### src/rtl/seq_shifter.sv
// Multi-cycle shifter (LSR/ASR/LSL/ROR) moving up to STEP bits per clock under a start/busy/done handshake.
// Define SEQ_SHIFTER_CARRY_EN to build the carry_out logic; otherwise carry_out is tied to 0.
module seq_shifter #(
  parameter int unsigned WIDTH = 32,
  parameter int unsigned STEP  = 1,
  parameter int unsigned SAW   = $clog2(WIDTH) + 1
) (
  input  logic             clk,
  input  logic             rst,
  input  logic             start,
  input  logic [1:0]       mode,
  input  logic [WIDTH-1:0] data_in,
  input  logic [SAW-1:0]   shift_amount,
  output logic             busy,
  output logic             done,
  output logic [WIDTH-1:0] data_out,
  output logic             carry_out
);

  localparam logic [1:0] IDLE  = 2'd0;
  localparam logic [1:0] SHIFT = 2'd1;
  localparam logic [1:0] DONE  = 2'd2;

  localparam logic [1:0] M_LSR = 2'd0;
  localparam logic [1:0] M_ASR = 2'd1;
  localparam logic [1:0] M_LSL = 2'd2;
  localparam logic [1:0] M_ROR = 2'd3;

  logic [1:0]       state, state_n;
  logic [1:0]       mode_q;
  logic [WIDTH-1:0] work, work_n;
  logic [SAW-1:0]   rem, eff, k;
  logic             capture;

  // Rotates wrap modulo WIDTH; the other modes saturate at WIDTH.
  always_comb begin
    eff = '0;
    if (mode == M_ROR)
      eff = SAW'(32'(shift_amount) % WIDTH);
    else if (32'(shift_amount) >= WIDTH)
      eff = SAW'(WIDTH);
    else
      eff = shift_amount;
  end

  // One iteration: shift by k = min(STEP, rem).
  always_comb begin
    k      = (32'(rem) < STEP) ? rem : SAW'(STEP);
    work_n = work;
    case (mode_q)
      M_LSR:   work_n = work >> k;
      M_ASR:   work_n = $unsigned($signed(work) >>> k);
      M_LSL:   work_n = work << k;
      default: work_n = (work >> k) | (work << (SAW'(WIDTH) - k));
    endcase
  end

  always_comb begin
    state_n = state;
    capture = 1'b0;
    case (state)
      IDLE: begin
        if (start) begin
          capture = 1'b1;
          state_n = SHIFT;
        end
      end
      SHIFT: begin
        if (32'(rem) <= STEP) state_n = DONE;
      end
      DONE: begin
        if (start) begin
          capture = 1'b1;
          state_n = SHIFT;
        end else begin
          state_n = IDLE;
        end
      end
      default: state_n = IDLE;
    endcase
  end

  always_ff @(posedge clk) begin
    if (rst) begin
      state    <= IDLE;
      mode_q   <= '0;
      work     <= '0;
      rem      <= '0;
      busy     <= 1'b0;
      done     <= 1'b0;
      data_out <= '0;
    end else begin
      state <= state_n;
      busy  <= (state_n == SHIFT);
      done  <= (state_n == DONE);
      if (capture) begin
        work   <= data_in;
        rem    <= eff;
        mode_q <= mode;
      end else if (state == SHIFT) begin
        work <= work_n;
        rem  <= rem - k;
      end
      if (state == SHIFT && state_n == DONE) data_out <= work_n;
    end
  end

`ifdef SEQ_SHIFTER_CARRY_EN
  logic             last_q, last_n, over_q, zero_q;
  logic [WIDTH-1:0] shout;

  // Bit leaving the register on this iteration; held when nothing moves.
  always_comb begin
    shout  = '0;
    last_n = last_q;
    if (k != '0) begin
      if (mode_q == M_LSL)
        shout = work >> (SAW'(WIDTH) - k);
      else
        shout = work >> (k - SAW'(1));
      last_n = shout[0];
    end
  end

  always_ff @(posedge clk) begin
    if (rst) begin
      last_q    <= 1'b0;
      over_q    <= 1'b0;
      zero_q    <= 1'b0;
      carry_out <= 1'b0;
    end else begin
      if (capture) begin
        last_q <= 1'b0;
        over_q <= (mode != M_ROR) && (32'(shift_amount) > WIDTH);
        zero_q <= (shift_amount == '0);
      end else if (state == SHIFT) begin
        last_q <= last_n;
      end
      if (state == SHIFT && state_n == DONE) begin
        if (zero_q)
          carry_out <= 1'b0;
        else if (over_q)
          carry_out <= (mode_q == M_ASR) & work[WIDTH-1];
        else if (mode_q == M_ROR)
          carry_out <= work_n[WIDTH-1];
        else
          carry_out <= last_n;
      end
    end
  end
`else
  assign carry_out = 1'b0;
`endif

endmodule

### config.mk
export PLATFORM = ihp-sg13g2
export DESIGN_NAME = seq_shifter
export DESIGN_NICKNAME = d
export VERILOG_FILES = /design/src/rtl/seq_shifter.sv
export SDC_FILE = /design/constraint.sdc
export NUM_CORES = 1
export LEC_CHECK = 0
export BUFFER_PORTS_ARGS = -buffer_cell sg13g2_buf_2
export CORE_MARGIN = 20
export CORE_UTILIZATION = 52
export DETAILED_ROUTE_END_ITERATION = 10
export PLACE_DENSITY_LB_ADDON = 0.08
export SYNTH_ARGS = -nofsm -noshare
export SYNTH_HDL_FRONTEND = slang
export SYNTH_SLANG_ARGS = --single-unit
### constraint.sdc
create_clock -name clk -period 1.3 [get_ports clk]
set_clock_uncertainty 0.1 [all_clocks]
set_input_delay 0.39 -clock clk [delete_from_list [all_inputs] [get_ports clk]]
set_output_delay 0.39 -clock clk [all_outputs]
set_load 0.02 [all_outputs]
### ihp-sg13g2_excerpts/config.mk
# Excerpt of ihp-sg13g2/config.mk
# A value set with ?= is a default, which the design's own settings replace.
export DONT_USE_CELLS += \
sg13g2_lgcp_1 \
sg13g2_sighold \
sg13g2_slgcp_1 \
sg13g2_dfrbp_2
export IO_PLACER_V ?= Metal2
export IO_PLACER_H ?= Metal3
export CORE_MARGIN ?= 17.5
export PLACE_DENSITY ?= 0.65
export MIN_ROUTING_LAYER    ?= Metal2
export MAX_ROUTING_LAYER    ?= Metal5
### ihp-sg13g2_excerpts/tech.lef
# Excerpt of ihp-sg13g2/lef/sg13g2_tech.lef
LAYER Metal1
  TYPE ROUTING ;
  DIRECTION HORIZONTAL ;
  PITCH 0.42 ;
  WIDTH 0.16 ;
END Metal1
LAYER Metal2
  TYPE ROUTING ;
  DIRECTION VERTICAL ;
  PITCH 0.48 ;
  WIDTH 0.20 ;
END Metal2
LAYER Metal3
  TYPE ROUTING ;
  DIRECTION HORIZONTAL ;
  PITCH 0.42 ;
  WIDTH 0.20 ;
END Metal3
LAYER Metal4
  TYPE ROUTING ;
  DIRECTION VERTICAL ;
  PITCH 0.48 ;
  WIDTH 0.20 ;
END Metal4
LAYER Metal5
  TYPE ROUTING ;
  DIRECTION HORIZONTAL ;
  PITCH 0.42 ;
  WIDTH 0.20 ;
END Metal5
# Excerpt of ihp-sg13g2/lef/sg13g2_stdcell.lef
SITE CoreSite
  CLASS CORE ;
  SIZE 0.48 BY 3.78 ;
END CoreSite
### ihp-sg13g2_excerpts/setRC.tcl
# Excerpt of ihp-sg13g2/setRC.tcl
# Resistance in kohm and capacitance in pF, per um of wire. Final timing uses extracted values instead.
set_layer_rc -layer Metal2 -resistance 2.53519E-03 -capacitance 1.69121E-04
set_layer_rc -layer Metal3 -resistance 1.54329E-03 -capacitance 1.82832E-04
set_layer_rc -layer Metal4 -resistance 6.31424E-04 -capacitance 1.66454E-04
set_layer_rc -layer Metal5 -resistance 6.84051E-04 -capacitance 8.57431E-05
set_wire_rc -signal -resistance 2.07259E-03 -capacitance 1.73072E-04
set_wire_rc -clock -resistance 2.48603E-03 -capacitance 1.44812E-04
### ihp-sg13g2_excerpts/cells.lib
/* An excerpt, not the whole library; the values are those that the flow read. Cells: for some kinds
   of gate, the type with the most total area after synthesis of the first run. Some cells of the
   worst setup path after layout of the first run are included. Delay tables are given for some arcs
   of that path, cut to the rows and columns near its slews and loads. Where several tables fit an
   arc's edges, the slowest sets its delay; tables that set no delay on this path are left out.
   Other cells, attributes and tables are omitted. */
/* ihp-sg13g2/lib/sg13g2_stdcell_typ_1p20V_25C.lib */
library (sg13g2_stdcell_typ_1p20V_25C) {
  delay_model : table_lookup;
  capacitive_load_unit (1,pf);
  leakage_power_unit : "1pW";
  time_unit : "1ns";
  voltage_unit : "1V";
  nom_temperature : 25;
  nom_voltage : 1.2;
  operating_conditions (sg13g2_stdcell_typ_1p20V_25C) {
    process : 1;
    temperature : 25;
    voltage : 1.2;
  }
  lu_table_template (TIMING_DELAY_7x7ds1) {
    variable_1 : input_net_transition;
    variable_2 : total_output_net_capacitance;
  }
  cell (sg13g2_a21oi_2) {
    area : 14.5152;
    cell_leakage_power : 228.946;
    pin (Y) {
      direction : "output";
      function : "!((A1*A2)+B1)";
      max_capacitance : 0.6;
      timing () {
        related_pin : "A2";
        timing_sense : negative_unate;
        timing_type : combinational;
        cell_rise (TIMING_DELAY_7x7ds1) {
          index_1 ("0.0186, 0.0966");
          index_2 ("0.001, 0.0468, 0.078");
          values ( \
            "0.0509954, 0.185723, 0.276053", \
            "0.0785486, 0.218856, 0.309313" \
          );
        }
      }
    }
    pin (A1) {
      direction : "input";
      capacitance : 0.00581304;
    }
    pin (A2) {
      direction : "input";
      capacitance : 0.00608028;
    }
    pin (B1) {
      direction : "input";
      capacitance : 0.00564011;
    }
  }
  cell (sg13g2_buf_8) {
    area : 23.5872;
    pin (X) {
      direction : "output";
      function : "A";
      max_capacitance : 2.4;
      timing () {
        related_pin : "A";
        timing_sense : positive_unate;
        timing_type : combinational;
        cell_fall (TIMING_DELAY_7x7ds1) {
          index_1 ("0.0186, 0.0966, 0.174");
          index_2 ("0.001, 0.1872");
          values ( \
            "0.0630408, 0.128584", \
            "0.100198, 0.166951", \
            "0.124937, 0.193854" \
          );
        }
      }
    }
    pin (A) {
      direction : "input";
      capacitance : 0.00856578;
    }
  }
  cell (sg13g2_dfrbpq_1) {
    area : 48.9888;
    cell_leakage_power : 510.516;
    pin (Q) {
      direction : "output";
      function : "IQ";
      max_capacitance : 0.3;
    }
    pin (CLK) {
      direction : "input";
      capacitance : 0.00276968;
    }
    pin (D) {
      direction : "input";
      capacitance : 0.00141962;
    }
    pin (RESET_B) {
      direction : "input";
      capacitance : 0.00508666;
    }
    ff (IQ,IQN) {
      clear : "RESET_B'";
      clocked_on : "CLK";
      next_state : "D";
    }
  }
  cell (sg13g2_mux2_2) {
    area : 19.9584;
    cell_leakage_power : 309.292;
    pin (X) {
      direction : "output";
      function : "(!S*A0)+(S*A1)";
      max_capacitance : 0.6;
      timing () {
        related_pin : "S";
        timing_sense : negative_unate;
        timing_type : combinational;
        when : "(A0 * !A1)";
        cell_rise (TIMING_DELAY_7x7ds1) {
          index_1 ("0.0186, 0.0966");
          index_2 ("0.001, 0.0468");
          values ( \
            "0.127595, 0.205286", \
            "0.161034, 0.238787" \
          );
        }
      }
    }
    pin (A0) {
      direction : "input";
      capacitance : 0.00277208;
    }
    pin (A1) {
      direction : "input";
      capacitance : 0.00287527;
    }
    pin (S) {
      direction : "input";
      capacitance : 0.00504218;
    }
  }
  cell (sg13g2_nand2_2) {
    area : 10.8864;
    cell_leakage_power : 160.595;
    pin (Y) {
      direction : "output";
      function : "!(A*B)";
      max_capacitance : 0.6;
    }
    pin (A) {
      direction : "input";
      capacitance : 0.00559162;
    }
    pin (B) {
      direction : "input";
      capacitance : 0.00571313;
    }
  }
  cell (sg13g2_nand2b_2) {
    area : 14.5152;
    pin (Y) {
      direction : "output";
      function : "!(!A_N*B)";
      max_capacitance : 0.6;
      timing () {
        related_pin : "B";
        timing_sense : negative_unate;
        timing_type : combinational;
        cell_fall (TIMING_DELAY_7x7ds1) {
          index_1 ("0.0186, 0.0966, 0.174, 0.3294");
          index_2 ("0.001, 0.0468");
          values ( \
            "0.0274965, 0.129096", \
            "0.0485484, 0.170376", \
            "0.0602434, 0.206255", \
            "0.0761152, 0.262702" \
          );
        }
      }
    }
    pin (A_N) {
      direction : "input";
      capacitance : 0.00219968;
    }
    pin (B) {
      direction : "input";
      capacitance : 0.00561566;
    }
  }
  cell (sg13g2_nor4_2) {
    area : 21.7728;
    pin (Y) {
      direction : "output";
      function : "!(A+B+C+D)";
      max_capacitance : 0.6;
      timing () {
        related_pin : "B";
        timing_sense : negative_unate;
        timing_type : combinational;
        cell_rise (TIMING_DELAY_7x7ds1) {
          index_1 ("0.0186, 0.0966");
          index_2 ("0.001, 0.0468");
          values ( \
            "0.106402, 0.381209", \
            "0.131772, 0.407908" \
          );
        }
      }
    }
    pin (A) {
      direction : "input";
      capacitance : 0.00575888;
    }
    pin (B) {
      direction : "input";
      capacitance : 0.00571716;
    }
    pin (C) {
      direction : "input";
      capacitance : 0.00567206;
    }
    pin (D) {
      direction : "input";
      capacitance : 0.00553397;
    }
  }
}
### Word level (Yosys, flattened, before mapping)

Index checks and enable logic that the tools add are counted.
Widths: inputs -> output; s select.

* bits in registers: 76
* input port bits: 43
* output and inout port bits: 35
* logic and storage cells: 43

* add/subtract/negate cells: 2
* $lt $le $gt $ge: 3
* equality and inequality tests: 7
* shift operators: 4
* multiplexer cells: 14
* bitwise gates (word level): 1
* reductions and logical operators: 5

Operators with widths (count)
* $pmux 32 s3: 1
* $mux 32: 2
* $shl 32x6->32: 2
* $or 32x32->32: 1
* $shr 32x6->32: 1
* $sshr 32x6->32: 1
* $mux 6: 5
* $eq 2x2->1 const B: 4
* $eq 2x1->1 const B: 3
* $ge 6x6->1 const B: 1
* $le 6x1->1 const B: 1
* $lt 6x1->1 const B: 1
* $pmux 2 s3: 1
* $sub 6x6->6: 1
* $sub 6x6->6 const A: 1
* $logic_not 2->1: 2
* $mux 2: 2
* $mux 1: 3
* $reduce_bool 2->1: 1
* $reduce_or 2->1: 1
* $logic_and 1x1->1: 1

### Longest topological paths before layout

Gate-level depths: netlist of the first run.

* word-level depth: 8
* mapped depth: 8
* mapped depth without buffers: 5

### Worst setup path after synthesis of the first run

Ideal clock, no wire load.

* kind: input to register
* start: input start
* end: register work[10]
* library setup time: 0.132 ns
* arrival: 0.974 ns
* data required time: 1.068 ns
* slack: 0.094 ns
* cell stages on the path: 7
* path buffers: 3
* cell sequence: nor2b_1 > buf_1 > nor2_1 > buf_2 > buf_2 > a22oi_1 > a21oi_2

* cells in the longest elaborated chain, start to end: 3
* elaborated cells on any way between the ends: 4
* classes of those cells: mux (3); reduce/logical (1)

RTL lines
* start: declaration: RTL line 10 `input logic start,`
* $mux 1 (*): RTL line 63, 72
* $mux 1 (*)
* $mux 32 / $reduce_bool 2->1 (equally long branches)
* end signal: assignment: RTL line 97 `work <= data_in;`
* end signal: assignment: RTL line 101 `work <= work_n;`
* end: declaration: RTL line 31 `logic [WIDTH-1:0] work, work_n;`

Mark *: on every way between the ends. The rest lies on a longest branch, timed or not.
A chain may end at the register's enable or synchronous reset.

### Final worst setup path of the first run

* start: register rem[5]
* end: register work[2]

* cells in the longest elaborated chain, start to end: 8
* elaborated cells on any way between the ends: 11
* classes of those cells: add/sub (1); order compare (1); shift (4); mux (4); bitwise (1)

RTL lines
* start: declaration: RTL line 32 `logic [SAW-1:0] rem, eff, k;`
* start signal: assignment: RTL line 102 `rem <= rem - k;`
* $lt 6x1->1: RTL line 48 `k = (32'(rem) < STEP) ? rem : SAW'(STEP);`
* $mux 6 (*): RTL line 48
* $sub 6x6->6: RTL line 54 `default: work_n = (work >> k) | (work << (SAW'(WIDTH) - k));`
* $shl 32x6->32: RTL line 54
* $or 32x32->32: RTL line 54
* $pmux 32 s3 (*): RTL line 50 `case (mode_q)`
* $mux 32 (*): RTL line 100 `end else if (state == SHIFT) begin`
* $mux 32 (*): RTL line 96 `if (capture) begin`

Mark *: on every way between the ends. The rest lies on a longest branch, timed or not. The select of a mux whose other input is x is not followed.

### Cells and area after synthesis of the first run, for the excerpt's cell types

Instances and area
* dfrbpq_1: count 74, area of all instances 3625.2 um^2
* mux2_2: count 50, area of all instances 997.9 um^2
* a21oi_2: count 57, area of all instances 827.4 um^2
* nand2_2: count 56, area of all instances 609.6 um^2
* buf_8: count 14, area of all instances 330.2 um^2
* nand2b_2: count 2, area of all instances 29.0 um^2
* nor4_2: count 1, area of all instances 21.8 um^2
* other types (27): count 187, area of all instances 1887.5 um^2
* total: count 441, area of all instances 8328.7 um^2

### Worst setup path after layout of the first run, arc by arc

With extracted wires. A load is pins plus wire; the timer also models wire resistance, so a delay can differ from the table's value at that load.

* kind: register to register
* clock arrival at the launching flip-flop: 0.3366 ns

Arc by arc
* dfrbpq_2: pins CLK->Q, transitions rise->fall, input wire delay 0.0000 ns, input slew 0.0342 ns, output load 0.0304 pF, arc delay 0.2139 ns, arrival at the output 0.5505 ns
* nor4_2: pins B->Y, transitions fall->rise, input wire delay 0.0003 ns, input slew 0.0591 ns, output load 0.0138 pF, arc delay 0.1966 ns, arrival at the output 0.7474 ns
* nand2b_2: pins B->Y, transitions rise->fall, input wire delay 0.0002 ns, input slew 0.1714 ns, output load 0.0111 pF, arc delay 0.0919 ns, arrival at the output 0.8396 ns
* buf_8: pins A->X, transitions fall->fall, input wire delay 0.0001 ns, input slew 0.0677 ns, output load 0.0500 pF, arc delay 0.1032 ns, arrival at the output 0.9429 ns
* buf_1: pins A->X, transitions fall->fall, input wire delay 0.0010 ns, input slew 0.0345 ns, output load 0.0177 pF, arc delay 0.1008 ns, arrival at the output 1.0447 ns
* mux2_2: pins S->X, transitions fall->rise, input wire delay 0.0001 ns, input slew 0.0632 ns, output load 0.0143 pF, arc delay 0.1692 ns, arrival at the output 1.2140 ns
* nand2_2: pins B->Y, transitions rise->fall, input wire delay 0.0001 ns, input slew 0.0486 ns, output load 0.0074 pF, arc delay 0.0573 ns, arrival at the output 1.2714 ns
* a21oi_2: pins A2->Y, transitions fall->rise, input wire delay 0.0001 ns, input slew 0.0503 ns, output load 0.0057 pF, arc delay 0.0763 ns, arrival at the output 1.3478 ns

* arrival: 1.3479 ns
* data required time: 1.4059 ns
* slack: 0.0581 ns

==> results of run 1 <==
==> worst max-delay path, cell delays in order, from the launching register on <==
cell      delay [ps]
dfrbpq_2         210
nor4_2           200
nand2b_2          90
buf_8            100
buf_1            100
mux2_2           170
nand2_2           60
a21oi_2           80
==> how the worst max path moves through the flow <==
stage | start | endpoint | slack [ps] | depth (start not counted)
2_1_floorplan | start | work[10]$_SDFFE_PP0P_ | 90 | 7
3_3_place_gp | start | work[3]$_SDFFE_PP0P_ | -30 | 6
3_5_place_dp | start | work[3]$_SDFFE_PP0P_ | -80 | 6
4_1_cts | mode_q[0]$_SDFFE_PP0P_ | work[18]$_SDFFE_PP0P_ | 20 | 7
5_1_grt | rem[5]$_SDFFE_PP0P_ | work[12]$_SDFFE_PP0P_ | -8 | 7
6_report | rem[5]$_SDFFE_PP0P_ | work[2]$_SDFFE_PP0P_ | 60 | 7
==> sequential cells by signal (all words and copies together), names as in the netlist <==
signal,cells
rem,6
work,32
mode_q,2
done,1
data_out,32
state,1
==> power by group <==
part / internal (µW) / total (µW) / switching (µW)
Clock: 941 / 1560 / 623
Combinational: 630 / 1220 / 591
Sequential: 3260 / 3340 / 75.6
Total: 4830 / 6120 / 1290
==> kinds of logic after synthesis <==
logic type,Yosys count
and+or+nand+nor,141
DFF,74
muxes,62
AOI/OAI and AO/OA,118
buffers and inverters,44
other,2
==> Yosys cell counts (4+ instances only) <==
library cell	n	area share, %
buf_1	17	1.5
buf_2	7	0.76
dfrbpq_1	74	44
nor3_1	7	0.76
nand2b_1	6	0.65
nand2_2	56	7.3
a21oi_1	16	1.7
nor2_1	7	0.61
buf_8	14	4.0
mux2_1	12	2.6
o21ai_1	10	1.1
nor2b_1	4	0.44
nand2_1	44	3.8
a21oi_2	57	9.9
a22oi_1	33	4.3
mux2_2	50	12
==> what timing repair did <==
item / 4_1_cts / 5_1_grt
setup buffers: 1 / 3
resized for setup: 0 / 9
setup endpoints to repair: 5 / 47
pin swaps: 0 / 3
==> metrics by stage <==
step                      TNS, ps  util (%)  hold slack [ps]
after global routing        -16.8      66.6              115
final                           0      66.6              137
after floorplan                 0         -              195
after global placement       -448      63.3              189
after CTS                       0      66.3              129
after detailed placement    -1280      63.3              189
==> layer usage <==
layer	GRT usage [%]	share of wire [%]
Metal2	20.6	55
Metal3	12.3	43
Metal4	0.0647	1.7
Metal5	0	0
==> layout by cell type (no fill, tap or decap), drive strengths merged, types with 3 or more instances in the layout <==
cell and n:
a21oi 73, a22oi 33, and2 3, buf 170, dfrbpq 74, inv 7, mux2 62, nand2 100
nand2b 8, nand3 3, nor2 8, nor2b 4, nor3 8, nor4 3, o21ai 10, tiehi 74
==> layout make-up <==
cell class              instances  area [µm²]
clock buffers                  17         392
clock inverters                 6        32.7
multi-input cells             321        4010
inverters                       1        5.44
flip-flops and latches         74        3630
tie cells                      75         544
repair buffers                153        1550
fillers                       773        5100
==> flow_metrics.py, run 1 <==
metrics = {
    "run_status": {
        "status": "finished with violations",
        "violations": "max-fanout violations",
    },
    "setup_path": {
        "crit_required_ps": 1410,
        "r2r-start": "rem[5]$_SDFFE_PP0P_",
        "rr_worst_depth": 7,
        "crit_fanout": 6,
        "rrSetupSlack_ps": 60,
        "endpoint_kind": "register",
        "cp.arrival_ps": 1350,
        "cp-start-kind": "register",
        "worst_r2r_endpoint": "work[2]$_SDFFE_PP0P_",
        "crit_type": "register to register",
    },
    "synth": {
        "synth-simple-area-share_pct": 16.1,
        "synthDistinctLibCells": 34,
        "synth_comb_area_leader": "compound AO/OA/AOI/OAI gates",
        "ys.flop_type": "dfrbpq_1",
        "syn-cell-area_um2": 8330,
        "synth-xor-area-share_pct": 0,
        "postSynthAreaPerCell_um2": 18.9,
        "yosysSeqAreaShare_pct": 43.5,
        "muxShareOfSynthArea_pct": 14.6,
        "synth_compound_area_share_pct": 17.4,
        "netlist_instances": 441,
        "ys_ff_latch": 74,
        "ys.warnings.count": 1,
    },
    "die": {
        "fp.dieW_um": 167,
        "dieHeight_um": 167,
        "rows": 32,
        "io_pins": 78,
        "dieArea_um2": 27700,
        "tap_cells": 0,
        "initial_utilization_pct": 54.6,
        "core_um2": 15300,
    },
    "route": {
        "viasPerCell": 5.55,
        "routed_wirelength_um": 16000,
        "firstDrtPassIters": 4,
        "drt-initial-drc-count": 115,
        "vias": 3588,
        "ant_nets": 0,
        "wl_metal2_um": 8840,
        "drc": 0,
        "metal3WireLength_um": 6840,
        "wl_metal4_um": 279,
        "wl_per_cell_um": 24.7,
    },
    "placement": {
        "portBuffers": 76,
        "dp_hpwl_um": 12800,
        "placed_area_um2": 9670,
        "gp_congestion": 0.522,
        "place_inst": 620,
        "place_ws_ps": -83.9,
    },
    "hold_path": {
        "min_to": "mode_q[1]$_SDFFE_PP0P_",
        "hp-start": "mode[1]",
        "whs_path_depth": 3,
        "hold_class": "input pin to register",
    },
    "global_route": {
        "grt_pass1_vias": 3881,
        "antenna_found_initial": 0,
        "grt_use_total_pct": 8.01,
        "overflow": 0,
        "grt_pass1_wl_um": 25500,
        "grt_max_degree": 17,
    },
    "timing": {
        "slew_violations": 0,
        "slew_headroom_pct": 88.9,
        "fmax_mhz": 805,
        "rsz0062_at_grt": "true",
        "hold_violations": 0,
        "finalCriticalPeriod_ps": 1240,
        "period_share_pct": 95.5,
        "worst_pin_slew_ps": 277,
        "finalSetupViolCount": 0,
        "drv_fanout": 1,
        "setup_ws_ps": 58.1,
    },
    "clock_tree": {
        "path_clk_slew_ps": 30,
        "clock_latency_ps": 340,
        "cts_tree": "done",
        "cts_root_buf": "buf_4",
        "htree_levels": 4,
        "cts_buffer_depth": 2,
        "cts_buffers": 17,
        "cts.sinks": 74,
        "ctsHoldBuffers": 0,
    },
    "finish": {
        "syn2layout_area_growth_pct": 22.1,
        "fin_area_um2": 10200,
        "diodes": 0,
        "final-instance-count-excl-fill": 647,
        "drive_gt1_share_pct": 47.0,
        "fin_nets": 686,
    },
    "pwr": {
        "p_leak_uw": 0.385,
        "power_uw": 6120,
        "p_per_area_nw_per_um2": 602,
        "vdd.ir_drop.worst_uv": 11400,
    },
    "run": {
        "maxCapViolCount": 0,
    },
}
No activity file was read; power rests on OpenSTA's default activity.
==> run 2, diff against run 1 <==
--- a/config.mk
+++ b/config.mk
@@ -5,9 +5,10 @@
 export SDC_FILE = /design/constraint.sdc
 export NUM_CORES = 1
 export LEC_CHECK = 0
+export ABC_AREA = 1
 export BUFFER_PORTS_ARGS = -buffer_cell sg13g2_buf_2
 export CORE_MARGIN = 20
-export CORE_UTILIZATION = 52
+export CORE_UTILIZATION = 62
 export DETAILED_ROUTE_END_ITERATION = 10
 export PLACE_DENSITY_LB_ADDON = 0.08
 export SYNTH_ARGS = -nofsm -noshare
==> constraint.sdc (replaced) <==
create_clock -name clk -period 1.5 [get_ports clk]
set_clock_uncertainty 0.1 [all_clocks]
set_input_delay 0.45 -clock clk [delete_from_list [all_inputs] [get_ports clk]]
set_output_delay 0.45 -clock clk [all_outputs]
set_load 0.02 [all_outputs]
==> run 2 against run 1 <==
Net effect:
- the flow still finishes with violations (max-fanout violations)
- combinational power is 23% higher
- fmax is 14% lower
- die area is 16% lower
- via count is 16% higher
- critical path type unchanged
- largest cell class is now registers
==> flow_metrics.py, run 2 <==
metrics = {
    "synth": {
        "synth_most_common_cell": "nand3_1",
        "ys.flop_type": "dfrbpq_1",
        "netlist.area_leader.share_pct": 45.9,
        "synthDistinctLibCells": 27,
        "netlist_instances": 509,
        "syn-cell-area_um2": 7900,
        "synth_common_cells": "nand3_1, dfrbpq_1, nor2_1",
        "yosysSeqAreaShare_pct": 45.9,
        "yosys.area.top_type": "dfrbpq_1",
        "synth.area.top_cells": "dfrbpq_1, nand3_1, nand2_2",
        "ys.warnings.count": 1,
        "postSynthAreaPerCell_um2": 15.5,
        "ys_ff_latch": 74,
    },
    "die": {
        "dieHeight_um": 153,
        "core_um2": 12300,
        "fp.dieW_um": 153,
        "initial_utilization_pct": 64.2,
        "tap_cells": 0,
        "rows": 29,
        "dieArea_um2": 23400,
        "io_pins": 78,
    },
    "route": {
        "viasPerCell": 5.90,
        "drc": 0,
        "wl_per_cell_um": 23.8,
        "drt-initial-drc-count": 362,
        "ant_nets": 0,
        "routed_wirelength_um": 16800,
        "vias": 4166,
        "firstDrtPassIters": 4,
    },
    "pwr": {
        "p_per_area_nw_per_um2": 625,
        "vdd.ir_drop.worst_uv": 8920,
        "p_leak_uw": 0.220,
    },
    "timing": {
        "fmax_mhz": 690,
        "slew_violations": 0,
        "finalSetupViolCount": 0,
        "worst_pin_slew_ps": 272,
        "hold_violations": 0,
        "finalCriticalPeriod_ps": 1450,
        "slew_headroom_pct": 89.1,
        "drv_fanout": 1,
        "period_share_pct": 96.6,
        "setup_ws_ps": 50.3,
    },
    "setup_path": {
        "crit_type": "register to register",
        "r2r-start": "rem[2]$_SDFFE_PP0P_",
        "cp.arrival_ps": 1570,
        "crit_fanout": 8,
        "cpMostUsedCell": "nand3_1",
        "rrSetupSlack_ps": 50,
        "path_delay_family": "simple AND/OR/NAND/NOR gates",
        "endpoint_kind": "register",
        "worstPathCellList": "nor3_2 > nand3_1 > buf_4 > buf_1 > buf_1 > nand3_1 > nand3_1 > nor2_1 > nor2_1",
        "cp-start-kind": "register",
        "crit_required_ps": 1620,
        "rr_worst_depth": 9,
        "crit_slowest_cell": "dfrbpq_1",
        "path_buf_inv": 3,
        "worst_r2r_endpoint": "data_out[3]$_SDFFE_PP0P_",
        "slowest_delay_ps": 210,
    },
    "run": {
        "maxCapViolCount": 0,
    },
    "clock_tree": {
        "clock_latency_ps": 340,
        "cts_buffers": 17,
        "cts_buffer_depth": 2,
        "ctsHoldBuffers": 0,
        "path_clk_slew_ps": 30,
        "cts.sinks": 74,
        "htree_levels": 4,
        "cts_tree": "done",
        "cts_root_buf": "buf_4",
    },
    "hold_path": {
        "hp-start": "rst",
        "min_to": "work[2]$_SDFFE_PP0P_",
        "whs_path_depth": 2,
        "hold_class": "input pin to register",
    },
    "finish": {
        "final-instance-count-excl-fill": 706,
        "final_cell_mix": "nand3_1, buf_2, dfrbpq_1, tiehi, nor2_1",
        "drive_gt1_share_pct": 30.5,
        "reg_top3": "data_out x32, work x32, rem x6",
        "utilization_pct": 78.1,
        "regArea_um2": 3630,
        "nFillCells": 565,
        "diodes": 0,
        "multi_input_area_um2": 3580,
        "layout_commonest_cell": "nand3_1",
        "fin_nets": 745,
        "syn2layout_area_growth_pct": 21.8,
    },
    "placement": {
        "dp_hpwl_um": 13100,
        "gp_congestion": 0.500,
        "portBuffers": 76,
        "place_ws_ps": 43.0,
        "place_inst": 681,
    },
    "run_status": {
        "status": "finished with violations",
        "violations": "max-fanout violations",
    },
    "global_route": {
        "overflow": 0,
        "antenna_found_initial": 0,
        "grt_pass1_wl_um": 26600,
        "grt_use_total_pct": 9.89,
        "grt_pass1_vias": 4186,
        "grt_max_degree": 17,
    },
}
==> run 2: cell types whose count changed after synthesis, moves of 5 or more <==
cell      change
mux2_2       -50
nand3_1      +94
mux2_1       -12
nand2b_1      -6
nand2_1      -27
nand2_2       +5
a21oi_2      -27
buf_2         +8
o21ai_1      +31
nor2_1       +58
buf_8         -8
inv_1        +15
==> run 2: what timing repair did <==
item                       in CTS  in global routing
setup buffers                   0                  1
setup endpoints to repair       0                 55
resized for setup               0                  4
hold endpoints to repair        0                  0
==> run 2: where the power goes <==
part / total (µW) / switching [µW] / internal (µW)
sequential: 3150 / 134 / 3020
combinational: 1500 / 966 / 538
clock: 1350 / 538 / 816
==> run 2: logic make-up (layout without fill, tap and decap cells) <==
| family | count (synthesis) | in the layout | synth area share, % |
|---|---|---|---|
| simple gates | 254 | 254 | 28.9 |
| compound gates | 117 | 117 | 16.3 |
| flops | 74 | 74 | 45.9 |
| buf+inv | 62 | 186 | 8.64 |
| other cells | 2 | 75 | 0.184 |
==> run 2: layer usage <==
layer	GRT usage (%)	up-vias	routed length, µm
Metal1	-	2124	-
Metal2	26.0	1852	8870
Metal3	14.9	185	7060
Metal4	0.0195	5	847
Metal5	0	-	57
==> run 2: worst max path at each step <==
stage,startpoint,end,slack [ps],cells past startpoint
finish,rem[2]$_SDFFE_PP0P_,data_out[3]$_SDFFE_PP0P_,50,9
global route,rem[2]$_SDFFE_PP0P_,data_out[2]$_SDFFE_PP0P_,-20,9
CTS,rem[3]$_SDFFE_PP0P_,data_out[15]$_SDFFE_PP0P_,70,8
detailed placement,start,work[18]$_SDFFE_PP0P_,40,7
global placement,start,work[19]$_SDFFE_PP0P_,90,7
floorplan,start,work[24]$_SDFFE_PP0P_,230,5
==> run 2: area by class of cell <==
type	count	area share (%)
clock buffers	17	4.07
clock inverters	6	0.340
inverters	18	1.06
multi-input cells	371	37.2
flip-flops and latches	74	37.7
tie cells	75	5.66
repair buffers	145	14.0
==> run 2: per-stage QoR <==
step | setup TNS (ps) | hold slack [ps] | area, µm² | total power, µW
floorplan | 0 | 191 | 8430 | 4360
global placement | 0 | 193 | 9160 | 4570
detailed placement | 0 | 193 | 9160 | 4620
CTS | 0 | 162 | 9590 | 5980
global route | -109 | 157 | 9620 | 6260
finish | 0 | 169 | 9620 | 6010
==> run 2: worst register-to-register path, stage by stage (launching register included) <==
cell and delay [ps]:
dfrbpq_1 210, nor3_2 160, nand3_1 140, buf_4 120, buf_1 130, buf_1 130, nand3_1 50, nand3_1 150
nor2_1 90, nor2_1 50
==> run 3, diff against run 2 <==
--- a/config.mk
+++ b/config.mk
@@ -7,10 +7,12 @@
 export LEC_CHECK = 0
 export ABC_AREA = 1
 export BUFFER_PORTS_ARGS = -buffer_cell sg13g2_buf_2
+export CORE_ASPECT_RATIO = 2
 export CORE_MARGIN = 20
-export CORE_UTILIZATION = 62
+export CORE_UTILIZATION = 29
 export DETAILED_ROUTE_END_ITERATION = 10
 export PLACE_DENSITY_LB_ADDON = 0.08
+export SETUP_SLACK_MARGIN = 0.02
 export SYNTH_ARGS = -nofsm -noshare
 export SYNTH_HDL_FRONTEND = slang
 export SYNTH_SLANG_ARGS = --single-unit
==> run 3 against run 2 <==
Net effect:
- the run still ends with max-fanout violations unresolved
- worst hold slack gained 39 ps
- combinational power grew 11%
- critical path depth is the same
- flip-flop and latch count is the same
- cell count grew 2.1%
- sequential share of layout area shrank 2.2 points
- largest power group unchanged
- sequential power is essentially flat
- worst setup slack gained 93 ps
- wire length grew 14%
- first-iteration DRC count shrank 36%
- global-route usage shrank 3.7 points
==> flow_metrics.py, run 3 (synthesis gave the netlist of run 2 again) <==
metrics = {
    "route": {
        "routed_wirelength_um": 19100,
        "wl_metal2_um": 10500,
        "drc": 0,
        "viasPerCell": 5.49,
        "wl_metal4_um": 746,
        "vias": 3961,
        "firstDrtPassIters": 4,
        "wl_per_cell_um": 26.6,
        "metal3WireLength_um": 7850,
        "drt-initial-drc-count": 230,
        "ant_nets": 0,
    },
    "clock_tree": {
        "path_clk_slew_ps": 30,
        "cts_buffer_depth": 2,
        "clock_latency_ps": 290,
        "cts_root_buf": "buf_8",
        "cts_tree": "done",
        "cts.sinks": 74,
        "ctsHoldBuffers": 0,
        "htree_levels": 4,
        "cts_buffers": 17,
    },
    "global_route": {
        "overflow": 0,
        "antenna_found_initial": 0,
        "grt_pass1_wl_um": 28700,
        "grt_use_total_pct": 6.22,
        "grt_max_degree": 17,
        "grt_pass1_vias": 4061,
    },
    "finish": {
        "drive_gt1_share_pct": 32.0,
        "nFillCells": 1783,
        "diodes": 0,
        "layout_commonest_cell": "nand3_1",
        "fin_area_um2": 10200,
        "fin_nets": 760,
        "reg_top3": "data_out x32, work x32, rem x6",
        "syn2layout_area_growth_pct": 29.4,
        "final_cell_mix": "nand3_1, buf_2, tiehi",
    },
    "setup_path": {
        "crit_type": "register to register",
        "crit_fanout": 6,
        "cpMostUsedCell": "nand2_2",
        "crit_required_ps": 1570,
        "cp-start-kind": "register",
        "cp.arrival_ps": 1430,
        "rr_worst_depth": 9,
        "r2r-start": "rem[4]$_SDFFE_PP0P_",
        "worst_r2r_endpoint": "work[7]$_SDFFE_PP0P_",
        "rrSetupSlack_ps": 140,
        "slowest_delay_ps": 210,
        "crit_end": "work[7]$_SDFFE_PP0P_",
        "endpoint_kind": "register",
        "crit_slowest_cell": "buf_1",
        "startpoint": "rem[4]$_SDFFE_PP0P_",
        "worstPathCellList": "nor3_2 > nand2_2 > nor2_2 > buf_1 > nand2_2 > nand3_1 > buf_4 > nand2_2 > a21oi_2",
    },
    "timing": {
        "setup_ws_ps": 143,
        "rsz0062_at_grt": "false",
        "drv_fanout": 1,
        "hold_ws_ps": 208,
        "tns_ps": 0,
        "fmax_mhz": 737,
        "worst_pin_slew_ps": 279,
        "finalSetupViolCount": 0,
        "slew_headroom_pct": 88.9,
        "period_share_pct": 90.5,
        "slew_violations": 0,
        "hold_violations": 0,
        "finalCriticalPeriod_ps": 1360,
    },
    "placement": {
        "place_ws_ps": -37.1,
        "portBuffers": 76,
        "dp_hpwl_um": 15400,
        "placed_area_um2": 9340,
        "gp_congestion": 0.496,
    },
    "run": {
        "maxCapViolCount": 0,
    },
    "run_status": {
        "status": "finished with violations",
        "violations": "max-fanout violations",
    },
    "die": {
        "dieHeight_um": 273,
        "io_pins": 78,
        "dieArea_um2": 42800,
        "tap_cells": 0,
        "core_um2": 26800,
        "rows": 61,
        "fp.dieW_um": 157,
        "initial_utilization_pct": 29.5,
    },
    "pwr": {
        "internal-power_uw": 5300,
        "pwr-share-seq_pct": 44.3,
        "p_per_area_nw_per_um2": 698,
        "p_sw_share_pct": 25.7,
        "p_leak_uw": 1.08,
        "switchingPower_uw": 1830,
        "vdd.ir_drop.worst_uv": 7150,
        "power_frac_comb_pct": 23.2,
        "clockPowerShare_pct": 32.5,
    },
    "hold_path": {
        "hold_class": "register to register",
    },
}
-- run 3: cell types whose count changed in the layout (fill, tap and decap cells not counted) --
cell | before | now
buf_1 | 45 | 48
buf_16 | 0 | 16
buf_2 | 88 | 92
buf_8 | 21 | 13
dfrbpq_1 | 74 | 71
dfrbpq_2 | 0 | 3
nor2_1 | 65 | 64
nor2_2 | 4 | 5
-- run 3: timing repair --
action,CTS,global route
resized for setup,0,9
setup endpoints to repair,0,23
setup buffers,0,8
-- run 3: stage by stage --
stage          util [%]  instances  power (µW)
2_1_floorplan         -        582        4360
3_3_place_gp       34.9        690        4780
3_5_place_dp       34.9        690        4800
4_1_cts            37.8        713        7150
5_1_grt            38.2        721        7450
6_report           38.2        721        7130
-- run 3: cell type report --
class                      instances  area, µm²  area share, %
clock buffer                      17        749           7.33
clock inverter                     6       32.7          0.319
inverter                          18        102          0.994
multi-input combinational        371       3580           35.0
sequential                        74       3630           35.5
tie                               75        544           5.32
timing repair buffer             160       1580           15.5
-- run 3: per-layer routing --
metal / global-route usage, % / vias up / share of wire (%)
Metal3: 9.01 / 78 / 41
Metal5: 0 / - / 0
Metal1: - / 2151 / -
Metal4: 0 / 0 / 3.9
Metal2: 16.7 / 1732 / 55
-- run 3: how the worst min path moves through the flow --
stage                              startpoint                   endpoint  slack [ps]  depth (start not counted)
floorplan                 rem[5]$_SDFFE_PP0P_        rem[5]$_SDFFE_PP0P_         190                          2
CTS                 data_out[30]$_SDFFE_PP0P_  data_out[30]$_SDFFE_PP0P_         210                          2
detailed placement  data_out[30]$_SDFFE_PP0P_  data_out[30]$_SDFFE_PP0P_         200                          2
finish              data_out[30]$_SDFFE_PP0P_  data_out[30]$_SDFFE_PP0P_         210                          2
global route                  shift_amount[2]        rem[2]$_SDFFE_PP0P_         230                          3
global placement     data_out[1]$_SDFFE_PP0P_   data_out[1]$_SDFFE_PP0P_         190                          2
-- run 3: power by group through the flow --
| stage | registers (µW) | logic [µW] | clock network, µW |
|---|---|---|---|
| 6_report | 3160 | 1660 | 2320 |
| 5_1_grt | 3180 | 1830 | 2440 |
| 4_1_cts | 3160 | 1620 | 2370 |
| 3_5_place_dp | 3180 | 1610 | 0 |
| 3_3_place_gp | 3180 | 1610 | 0 |
| 2_1_floorplan | 3220 | 1140 | 0 |
-- run 3: critical path, delay by kind of cell, from the launching register on --
family	cells	cell delay, ps
compound gates	1	60
buf+inv	2	310
flops	1	180
simple gates	6	590
